--- src/rtl/prng_lfsr_stream_pkg.sv ---
// Shared types and constants for the LFSR word generator.
// Holds the controller state encoding and default feedback masks per LFSR width.
package prng_pkg;

  typedef enum logic [1:0] {
    ST_IDLE = 2'd0,
    ST_FILL = 2'd1,
    ST_HOLD = 2'd2
  } prng_state_e;

  localparam logic [8:0]  TAPS_W9  = 9'h108;
  localparam logic [15:0] TAPS_W16 = 16'hD008;
  localparam logic [31:0] TAPS_W32 = 32'h8020_0003;
  localparam logic [63:0] TAPS_W64 = 64'hD800_0000_0000_0000;

  // Unlisted widths fall back to a two-tap mask that is not guaranteed maximal.
  function automatic logic [63:0] default_taps(input int w);
    logic [63:0] t;
    t = (64'd1 << (w - 1)) | 64'd1;
    case (w)
      9:       t = 64'(TAPS_W9);
      16:      t = 64'(TAPS_W16);
      32:      t = 64'(TAPS_W32);
      64:      t = TAPS_W64;
      default: ;
    endcase
    return t;
  endfunction

endpackage

--- src/rtl/prng_lfsr_stream_if.sv ---
// Control and output-stream bundle between the generator and its neighbours.
// master = generator side, slave = seed/control source plus word consumer.
interface prng_lfsr_stream_if #(
  parameter int LFSR_W = 9,
  parameter int OUT_W  = 512,
  parameter int CNT_W  = 16
);
  logic [LFSR_W-1:0] seed;
  logic              seed_valid;
  logic              start;
  logic [CNT_W-1:0]  num_words;
  logic              busy;
  logic [OUT_W-1:0]  out_data;
  logic              out_valid;
  logic              out_ready;
  logic              out_last;
  logic              done;

  modport master (
    input  seed, seed_valid, start, num_words, out_ready,
    output busy, out_data, out_valid, out_last, done
  );

  modport slave (
    output seed, seed_valid, start, num_words, out_ready,
    input  busy, out_data, out_valid, out_last, done
  );
endinterface

--- src/rtl/prng_lfsr_stream_step.sv ---
// Combinational unroll of STEP Fibonacci LFSR steps.
// o_bits is MSB-first: the earliest emitted bit lands at o_bits[STEP-1].
module lfsr_step_unroll #(
  parameter int                LFSR_W = 9,
  parameter logic [LFSR_W-1:0] TAPS   = 9'h108,
  parameter int                STEP   = 1
) (
  input  logic [LFSR_W-1:0] i_lfsr,
  output logic [LFSR_W-1:0] o_lfsr_next,
  output logic [STEP-1:0]   o_bits
);

  always_comb begin
    logic [LFSR_W-1:0] v;
    v      = i_lfsr;
    o_bits = '0;
    for (int s = 0; s < STEP; s++) begin
      o_bits[STEP-1-s] = v[0];
      v = {v[LFSR_W-2:0], ^(v & TAPS)};
    end
    o_lfsr_next = v;
  end

endmodule

--- src/rtl/prng_lfsr_stream.sv ---
// LFSR pseudo-random word generator: a start/done job emits num_words OUT_W-bit words
// over a valid/ready stream, advancing STEP LFSR steps per FILL cycle.
module prng_lfsr_stream
  import prng_pkg::*;
#(
  parameter int                LFSR_W = 9,
  parameter logic [LFSR_W-1:0] TAPS   = LFSR_W'(default_taps(LFSR_W)),
  parameter int                OUT_W  = 512,
  parameter int                STEP   = 1,
  parameter int                CNT_W  = 16
) (
  input logic                clk,
  input logic                rst,
  prng_lfsr_stream_if.master bus
);

  localparam int K    = OUT_W / STEP;
  localparam int SC_W = (K > 1) ? $clog2(K) : 1;

  prng_state_e       r_state;
  prng_state_e       w_state_next;
  logic [LFSR_W-1:0] r_lfsr;
  logic [LFSR_W-1:0] w_lfsr_next;
  logic [LFSR_W-1:0] w_seed_fix;
  logic [STEP-1:0]   w_bits;
  logic [OUT_W-1:0]  r_acc;
  logic [OUT_W-1:0]  w_acc_next;
  logic [OUT_W-1:0]  r_out_data;
  logic [CNT_W-1:0]  r_words_left;
  logic [SC_W-1:0]   r_step_cnt;
  logic              r_done;
  logic              w_fill_last;
  logic              w_job_load;
  logic              w_job_empty;
  logic              w_hs;
  logic              w_job_end;

  lfsr_step_unroll #(
    .LFSR_W (LFSR_W),
    .TAPS   (TAPS),
    .STEP   (STEP)
  ) u_step (
    .i_lfsr      (r_lfsr),
    .o_lfsr_next (w_lfsr_next),
    .o_bits      (w_bits)
  );

  assign w_acc_next  = (r_acc << STEP) | OUT_W'(w_bits);
  assign w_fill_last = (r_step_cnt == SC_W'(K - 1));
  // An all-zero state would lock the LFSR, so a zero seed is promoted to 1.
  assign w_seed_fix  = (bus.seed == '0) ? LFSR_W'(1) : bus.seed;

  always_ff @(posedge clk or posedge rst) begin
    if (rst) r_state <= ST_IDLE;
    else     r_state <= w_state_next;
  end

  always_comb begin
    w_state_next = r_state;
    w_job_load   = 1'b0;
    w_job_empty  = 1'b0;
    w_hs         = 1'b0;
    w_job_end    = 1'b0;
    case (r_state)
      ST_IDLE: begin
        if (bus.start) begin
          if (bus.num_words != '0) begin
            w_job_load   = 1'b1;
            w_state_next = ST_FILL;
          end else begin
            w_job_empty = 1'b1;
          end
        end
      end
      ST_FILL: begin
        if (w_fill_last) w_state_next = ST_HOLD;
      end
      ST_HOLD: begin
        if (bus.out_ready) begin
          w_hs = 1'b1;
          if (r_words_left == CNT_W'(1)) begin
            w_job_end    = 1'b1;
            w_state_next = ST_IDLE;
          end else begin
            w_state_next = ST_FILL;
          end
        end
      end
      default: w_state_next = ST_IDLE;
    endcase
  end

  // LFSR only moves in FILL, so it is frozen in HOLD and persists across jobs.
  always_ff @(posedge clk or posedge rst) begin
    if (rst) begin
      r_lfsr       <= LFSR_W'(1);
      r_words_left <= '0;
      r_step_cnt   <= '0;
      r_out_data   <= '0;
      r_done       <= 1'b0;
    end else begin
      r_done <= w_job_empty | w_job_end;
      case (r_state)
        ST_IDLE: begin
          if (bus.seed_valid) r_lfsr <= w_seed_fix;
          if (w_job_load) begin
            r_words_left <= bus.num_words;
            r_step_cnt   <= '0;
          end
        end
        ST_FILL: begin
          r_lfsr     <= w_lfsr_next;
          r_step_cnt <= w_fill_last ? '0 : r_step_cnt + SC_W'(1);
          if (w_fill_last) r_out_data <= w_acc_next;
        end
        ST_HOLD: begin
          if (w_hs) r_words_left <= r_words_left - CNT_W'(1);
        end
        default: ;
      endcase
    end
  end

  // Every accumulator bit is rewritten within one FILL pass, so it needs no reset.
  always_ff @(posedge clk) begin
    if (r_state == ST_FILL) r_acc <= w_acc_next;
  end

  assign bus.busy      = (r_state != ST_IDLE);
  assign bus.out_valid = (r_state == ST_HOLD);
  assign bus.out_last  = (r_state == ST_HOLD) && (r_words_left == CNT_W'(1));
  assign bus.out_data  = r_out_data;
  assign bus.done      = r_done;

endmodule
--- src/flat_wrapper.sv ---
// flat-port wrapper written by rule: the top's interface ports become plain ports
module prng_lfsr_stream_flat import prng_pkg::*;
#(
  parameter int                LFSR_W = 9,
  parameter logic [LFSR_W-1:0] TAPS   = LFSR_W'(default_taps(LFSR_W)),
  parameter int                OUT_W  = 512,
  parameter int                STEP   = 1,
  parameter int                CNT_W  = 16
)
  (clk, rst, bus_seed, bus_seed_valid, bus_start, bus_num_words, bus_out_ready, bus_busy, bus_out_data, bus_out_valid, bus_out_last, bus_done);
  prng_lfsr_stream_if #(.LFSR_W(LFSR_W), .OUT_W(OUT_W), .CNT_W(CNT_W)) bus_i ();
  input logic clk;
  input logic rst;
  input wire logic [$bits(bus_i.seed)-1:0] bus_seed;
  input wire logic [$bits(bus_i.seed_valid)-1:0] bus_seed_valid;
  input wire logic [$bits(bus_i.start)-1:0] bus_start;
  input wire logic [$bits(bus_i.num_words)-1:0] bus_num_words;
  input wire logic [$bits(bus_i.out_ready)-1:0] bus_out_ready;
  output wire logic [$bits(bus_i.busy)-1:0] bus_busy;
  output wire logic [$bits(bus_i.out_data)-1:0] bus_out_data;
  output wire logic [$bits(bus_i.out_valid)-1:0] bus_out_valid;
  output wire logic [$bits(bus_i.out_last)-1:0] bus_out_last;
  output wire logic [$bits(bus_i.done)-1:0] bus_done;
  assign bus_i.seed = bus_seed;
  assign bus_i.seed_valid = bus_seed_valid;
  assign bus_i.start = bus_start;
  assign bus_i.num_words = bus_num_words;
  assign bus_i.out_ready = bus_out_ready;
  assign bus_busy = bus_i.busy;
  assign bus_out_data = bus_i.out_data;
  assign bus_out_valid = bus_i.out_valid;
  assign bus_out_last = bus_i.out_last;
  assign bus_done = bus_i.done;
  prng_lfsr_stream #(.LFSR_W(LFSR_W), .TAPS(TAPS), .OUT_W(OUT_W), .STEP(STEP), .CNT_W(CNT_W)) u_core (.clk(clk), .rst(rst), .bus(bus_i));
endmodule
--- config.mk ---
export PLATFORM = ihp-sg13g2
export DESIGN_NAME = prng_lfsr_stream_flat
export DESIGN_NICKNAME = d
export VERILOG_FILES = /design/src/rtl/prng_lfsr_stream_pkg.sv /design/src/rtl/prng_lfsr_stream_if.sv /design/src/rtl/prng_lfsr_stream_step.sv /design/src/rtl/prng_lfsr_stream.sv /design/src/flat_wrapper.sv
export SDC_FILE = /design/constraint.sdc
export NUM_CORES = 1
export LEC_CHECK = 0
export BUFFER_PORTS_ARGS = -buffer_cell sg13g2_buf_2
export CORE_MARGIN = 20
export CORE_UTILIZATION = 50
export DETAILED_ROUTE_END_ITERATION = 16
export PLACE_DENSITY = 0.75
export SYNTH_ARGS = -nofsm -noshare
export SYNTH_HDL_FRONTEND = slang
export SYNTH_SLANG_ARGS = --single-unit
export TNS_END_PERCENT = 20
--- constraint.sdc ---
create_clock -name clk -period 34.1 [get_ports clk]
set_input_delay 5.115 -clock clk [delete_from_list [all_inputs] [get_ports clk]]
set_output_delay 5.115 -clock clk [all_outputs]
set_load 0.01 [all_outputs]
==> reports/metrics.cfg, run 1 <==
[floorplanning]
design.die.area_um2=182000
rows=101
fp.dieW_um=427
initial_utilization_pct=50.8
core_um2=148000
ios=546
nWellTaps=0
die_h_um=427

[grt]
antenna_found_initial=0
first_global_vias=24300
gr-total-overflow=0
grt_start_max_net_pins=17
grt_pass1_wl_um=190000
grtUsageTotal_pct=8.81

[status]
outcome=finished with violations
violations=max-fanout violations

[routing]
wirelength_um=128000
num_vias=21900
wire_per_inst_um=33.4
drt-vias-per-instance=5.74
dr.pass1.iters=4
dr.first_iter.drc_count=806
drc_errors=0
postRouteAntennaNets=0

[sta]
fin_crit_sh_pct=19.9
setup-tns-final_ps=0
drv_fanout=1
slew_violations=0
min_period_ps=6770
fmax_ghz=0.148
final-setup-viol-count=0
slew_headroom_pct=78.3
skew_ps=19.6
tightest_slew_ps=544
rsz0062_at_grt=false
hold_viol=0
hold_ws_ps=311

[clock_network]
post_cts_resized=0
clk_pin_slew_worst_paths_ps=20
insertion_delay_ps=410
htreeDepth=5
cts_max_path_buffers=4
ctsHoldBuffers=0
cts_made_buffers=182
cts.sinks=1060
clockRootBuffer=buf_16
cts_tree=built
postCtsSetupBuffers=0

[synth]
avgSynthCellArea_um2=30.4
seq_area_frac_synth_pct=69.3
ys_warn_count=1
synth_area_um2=74900
syn_inst=2461
ys_types=30
ys_seq_elements=1060

[worst_setup_path]
worst-path-buf-inv=9
worst_ep_required_time_ps=34310
crit_slowest_cell=buf_1
cp_slowest_stage_delay_ps=280
timing_worst_setup_path_type=input pin to asynchronous set/reset pin
cp-start-kind=input pin
end_kind=asynchronous set/reset pin
path_cells=buf_2 > inv_1 > buf_1 > buf_1 > buf_1 > buf_1 > buf_1 > buf_1 > buf_1
critPathArrivalTime_ps=6980
rr_startpoint=u_core.r_state[0]$_DFFE_PP0P_
cpMostUsedCell=buf_1
crit_path_start=rst
crit_fanout=8
cpLargestDelayFamily=buffers and inverters

[hold_path]
holdCritStartpoint=u_core.r_acc[13]$_DFFE_PP_
worstHoldPathType=flip-flop to flip-flop

[place]
dpl.hpwl_um=99100
port_buffers=545
gp_congestion=0.558

[pwr]
power.leakage_uw=4.27
power_density_nw_per_um2=32.9
ir_drop_uv=514

[cells_and_area]
nNetsFinal=3845
antennaDiodeCount=0
layout-drive-gt1-share_pct=19.2
multiInputGateArea_um2=20500
fillers=6430
area_growth_syn_to_layout_pct=22.4
regArea_um2=51900

[run]
max_cap_violations=0

[worst register-to-register path, stage delays in order (launching register included)]
cell and delay, ps:
dfrbpq_1 180, buf_1 180, inv_1 270, nor2_1 210, nand4_1 510, buf_1 290, buf_1 220, buf_1 190
buf_1 180, buf_1 150, buf_1 180, buf_1 220, buf_1 190, buf_1 190, buf_1 210, buf_1 220
buf_1 230, mux2_1 180
[synthesized netlist by cell type]
master	n	share of area, %
buf_8	12	0.38
nor2_1	15	0.15
a22oi_1	25	0.36
inv_1	22	0.16
a21oi_1	15	0.18
buf_4	34	0.66
or2_1	3	0.036
and3_1	1	0.017
nor4_1	8	0.12
nor4_2	1	0.029
buf_2	60	0.73
tiehi	1	0.0097
nand2_1	20	0.19
mux2_1	1025	25
buf_16	17	1.0
o21ai_1	38	0.46
nand3b_1	2	0.034
xnor2_1	1	0.019
and2_1	4	0.048
buf_1	34	0.33
nor2b_1	2	0.024
nor3_1	10	0.12
nand3_1	14	0.17
nand4_1	10	0.15
dfrbpq_1	1060	69
a21o_1	7	0.12
nand2b_1	10	0.12
or4_1	4	0.078
and4_1	2	0.039
a221oi_1	4	0.078
[per-layer routing]
layer,routed length (µm),vias up,global-route usage (%)
Metal5,0,-,0
Metal4,863,0,0.0478
Metal3,56600,169,14.4
Metal2,70200,9889,21.5
Metal1,-,11800,-
[through the flow]
step	instance area [µm²]	utilization (%)	power (µW)	std cells	worst slack, ps
6_report	91700	62.1	3020	3819	27330
5_1_grt	91700	62.1	3080	3819	27200
4_1_cts	91700	62.1	3030	3819	27350
3_5_place_dp	83200	56.4	1860	3631	26910
3_3_place_gp	83200	56.4	1860	3631	26910
2_1_floorplan	78600	-	1870	2971	19560
[final timing paths]
check | endpoint | slack, ps | depth (start not counted)
max | u_core.bus.out_data[238]$_DFFE_PP0P_ | 27330 | 9
min | u_core.r_acc[14]$_DFFE_PP_ | 310 | 1
max reg2reg | u_core.bus.out_data[236]$_DFFE_PP0P_ | 29990 | 17
min reg2reg | u_core.r_acc[14]$_DFFE_PP_ | 310 | 1
max in group clk | bus_out_last | 27450 | 5
min in group asynchronous | u_core.bus.out_data[154]$_DFFE_PP0P_ | 5250 | 3
[cells in the final DEF (no fill, tap or decap), types with 14 or more instances in the layout]
master       n
buf_2      545
buf_16     187
a21oi_1     15
nand3_1     14
dfrbpq_1  1060
mux2_1    1025
nor2_1      15
nand2_1     20
tiehi      511
inv_1       22
buf_1      272
o21ai_1     38
a22oi_1     25
[report_power, final]
part	switching [µW]	internal, µW
combinational	42.0	43.7
clock	370	798
sequential	25.7	1740
total	437	2580
[cells by family (layout without fill, tap and decap cells)]
logic type      after synthesis  in the layout  share of synthesized area [%]
flops                      1060           1060                           69.3
compound gates               89             89                           1.20
mux                        1025           1025                           24.8
buf+inv                     179           1027                           3.28
other cells                   1            511                        0.00969
simple gates                106            106                           1.32
xor+xnor                      1              1                         0.0194
[flip-flops by register name, summed over array words and instances, names as in the netlist]
register / flops
u_core.r_lfsr: 9
u_core.r_step_cnt: 9
u_core.r_acc: 511
u_core.bus.done: 1
u_core.bus.out_data: 512
u_core.r_words_left: 16
u_core.r_state: 2
[final cells by class]
cell class,instances,share of cell area [%]
clock buffers,187,9.25
clock inverters,1,0.0119
inverters,22,0.131
multi-input cells,1221,22.4
flip-flops and latches,1060,56.6
tie cells,511,4.05
repair buffers,817,7.55
Power figures use the tool's default switching activity.
==> inputs of run 2 (changes only) <==
--- a/config.mk
+++ b/config.mk
@@ -5,6 +5,7 @@
 export SDC_FILE = /design/constraint.sdc
 export NUM_CORES = 1
 export LEC_CHECK = 0
+export ABC_AREA = 1
 export BUFFER_PORTS_ARGS = -buffer_cell sg13g2_buf_2
 export CORE_MARGIN = 20
 export CORE_UTILIZATION = 50
==> constraint.sdc (replaced) <==
create_clock -name clk -period 6.5 [get_ports clk]
set_input_delay 0.975 -clock clk [delete_from_list [all_inputs] [get_ports clk]]
set_output_delay 0.975 -clock clk [all_outputs]
set_load 0.01 [all_outputs]
==> run 2 against run 1 <==
  * The run still ends with max-fanout violations unresolved
  * Area after synthesis rose by 8.8%
  * First-iteration DRC count rose by 78%
  * Clock skew fell by 3.7 ps
  * Worst hold slack got worse by 42 ps
  * Cell area rose by 4.1%
  * Total power rose to 5.3 times the previous value
  * Largest power group unchanged
  * Combinational power rose to 8.3 times the previous value
  * Critical path type is now flip-flop to flip-flop
==> reports/metrics.cfg, run 2 <==
[sta]
hold_viol=0  ; unchanged
tightest_slew_ps=578  ; +34.1 ps
slew_headroom_pct=76.9  ; -1.4 points
skew_ps=15.9  ; -3.69 ps
fmax_ghz=0.354
drv_fanout=1  ; unchanged
slew_violations=0  ; unchanged
setup-tns-final_ps=0  ; unchanged
fin_crit_sh_pct=43.4
final-setup-viol-count=0  ; unchanged
min_period_ps=2820
worst_slack_ps=3680  ; -23650 ps
rsz0062_at_grt=false

[pwr]
power.internal_uw=13500  ; +420%
seq_power_share_pct=57.3  ; -1.1 points
power_density_nw_per_um2=169  ; +410%
power.leakage_uw=4.79  ; +12%
ir_drop_uv=4410  ; +760%
p_switching_uw=2580  ; +490%
swShare_pct=16.0  ; +1.5 points
p_clk_share_pct=38.2  ; -0.6 points
combPwrFrac_pct=4.4  ; +1.5 points

[cells_and_area]
largest_reg_flops=512  ; unchanged
final_cell_mix=o21ai_1 (1065), dfrbpq_1 (1060), nand2_1 (651)
final_common_cell=o21ai_1
nNetsFinal=5582  ; +45%
layout-drive-gt1-share_pct=21.2  ; +2.0 points
finalInstanceArea_um2=95400  ; +4.1%
area_growth_syn_to_layout_pct=17.1
final_util_pct=59.1  ; -3.1 points
antennaDiodeCount=0  ; unchanged

[clock_network]
cts_tree=built
post_cts_resized=0  ; unchanged
postCtsSetupBuffers=0  ; unchanged
cts.sinks=1060  ; unchanged
ctsHoldBuffers=0  ; unchanged
cts_made_buffers=182  ; unchanged
clockRootBuffer=buf_16
cts_max_path_buffers=4  ; unchanged
clk_pin_slew_worst_paths_ps=20  ; about the same
insertion_delay_ps=410  ; about the same
htreeDepth=5  ; unchanged

[floorplanning]
ios=546  ; unchanged
nWellTaps=0  ; unchanged
rows=106  ; +5.0%
initial_utilization_pct=50.4  ; -0.34 points
die_h_um=444  ; +3.9%
design.die.area_um2=197000  ; +8.0%
core_um2=162000  ; +9.5%
fp.dieW_um=444  ; +3.9%

[status]
outcome=finished with violations
violations=max-fanout violations

[grt]
gr-total-overflow=0  ; unchanged
grtUsageTotal_pct=9.38  ; +0.56 points
grt_start_max_net_pins=17  ; unchanged
first_global_vias=31400  ; +29%
antenna_found_initial=0  ; unchanged
grt_pass1_wl_um=221000  ; +17%

[synth]
synth_area_um2=81500  ; +8.8%
ys_seq_elements=1060  ; unchanged
syn_inst=4119  ; +67%
synth_top_area_share_pct=63.7  ; -5.6 points
synth_area_leaders=dfrbpq_1 (64%), o21ai_1 (12%), buf_16 (6.0%), nand2_1 (5.8%), nand2_2 (5.7%)
synth_common_cells=o21ai_1 (1065), dfrbpq_1 (1060), nand2_1 (651)
ys_types=29  ; -3.3%
synth_top_cell_by_area=dfrbpq_1
ys_warn_count=1  ; unchanged
seq_area_frac_synth_pct=63.7  ; -5.6 points
avgSynthCellArea_um2=19.8  ; -35%
yosysMostFrequentCell=o21ai_1
synth_flop_cell=dfrbpq_1

[routing]
drc_errors=0  ; unchanged
wirelength_um=146000  ; +14%
dr.first_iter.drc_count=1436  ; +78%
wire_per_inst_um=26.3  ; -21%
num_vias=30200  ; +38%
dr.pass1.iters=4  ; unchanged
drt-vias-per-instance=5.44  ; -5.1%
postRouteAntennaNets=0  ; unchanged

[worst_setup_path]
critPathArrivalTime_ps=3080  ; -3900 ps
timing_worst_setup_path_type=flip-flop to flip-flop
cpLargestDelayFamily=buffers and inverters
crit_slowest_cell=nand3_1
worst_ep_required_time_ps=6760  ; -27550 ps
cpMostUsedCell=buf_1
crit_fanout=8  ; unchanged
rr_startpoint=u_core.r_step_cnt[0]$_DFFE_PP0P_
worst-path-buf-inv=8  ; -1
path_cells=nand3_1 > nor2_2 > nand3_1 > buf_2 > buf_2 > buf_1 > buf_1 > buf_1 > buf_1 > buf_1 > buf_1 > o21ai_1
cp_slowest_stage_delay_ps=510  ; +230 ps
cp-start-kind=flip-flop
crit_path_start=u_core.r_step_cnt[0]$_DFFE_PP0P_
end_kind=flip-flop

[place]
dpl.hpwl_um=114000  ; +15%
gp_congestion=0.556  ; -0.43%
dp_slack_ps=3550  ; -23360 ps
place_area_um2=86900  ; +4.5%
port_buffers=545  ; unchanged

[hold_path]
worstHoldPathType=flip-flop to flip-flop
holdCritStartpoint=u_core.r_acc[268]$_DFFE_PP_

[run]
max_cap_violations=0  ; unchanged

run 2: cell types whose count changed after synthesis, moves of 21 or more:
cell,before,now
buf_1,34,2
mux2_1,1025,1
inv_1,22,541
nand2_1,20,651
nand2_2,0,430
nor2_1,15,36
buf_2,60,103
o21ai_1,38,1065
a22oi_1,25,3
buf_16,17,108
run 2: logic make-up after synthesis:
logic type	Yosys count	share of synthesized area (%)
flip-flops	1060	63.7
AND/OR/NAND/NOR	1169	12.5
multiplexers	1	0.0223
XOR/XNOR	1	0.0178
AO/OA/AOI/OAI	1091	12.2
other	1	0.00891
buffers and inverters	796	11.6
run 2: path summary, 6_finish.rpt:
| path | end | slack (ps) | cells past startpoint |
|---|---|---|---|
| max | u_core.bus.out_data[324]$_DFFE_PP0P_ | 3680 | 12 |
| max in group asynchronous | u_core.r_words_left[13]$_DFFE_PP0P_ | 4010 | 8 |
| max reg2reg | u_core.bus.out_data[324]$_DFFE_PP0P_ | 3680 | 12 |
| min in group asynchronous | u_core.bus.out_data[266]$_DFFE_PP0P_ | 1070 | 3 |
| min reg2reg | u_core.r_acc[269]$_DFFE_PP_ | 270 | 2 |
| min | u_core.r_acc[269]$_DFFE_PP_ | 270 | 2 |
run 2: area by class of cell:
cell class                      instances  area (µm²)
Fill cell                            7956       66100
Sequential cell                      1060       51900
Multi-Input combinational cell       2262       20100
Clock buffer                          187        8480
Timing Repair Buffer                  989        8170
Tie cell                              511        3710
Inverter                              546        2990
Clock inverter                          1        10.9
run 2: layer usage:
metal	GRT usage, %	wire length (µm)	vias to the layer above
Metal1	-	-	16300
Metal2	23.1	78600	13500
Metal3	15.0	64100	411
Metal4	0.208	3150	9
Metal5	0	65	-
run 2: power groups by stage:
stage               Combinational [µW]  Clock (µW)  Sequential, µW
floorplan                          573           0            9320
global placement                   678           0            9290
detailed placement                 697           0            9290
CTS                                710        6200            9230
global route                       814        6440            9240
finish                             714        6150            9230
run 2: worst min-delay path: stages, from the launching register on:
cell and delay [ps]:
dfrbpq_1 170, nand2_1 40, o21ai_1 40
run 2: stage by stage:
stage | power (µW) | hold slack, ps | std cells
2_1_floorplan | 9900 | 257 | 4629
3_3_place_gp | 9970 | 270 | 5368
3_5_place_dp | 9990 | 275 | 5368
4_1_cts | 16100 | 263 | 5556
5_1_grt | 16500 | 287 | 5556
6_report | 16100 | 269 | 5556
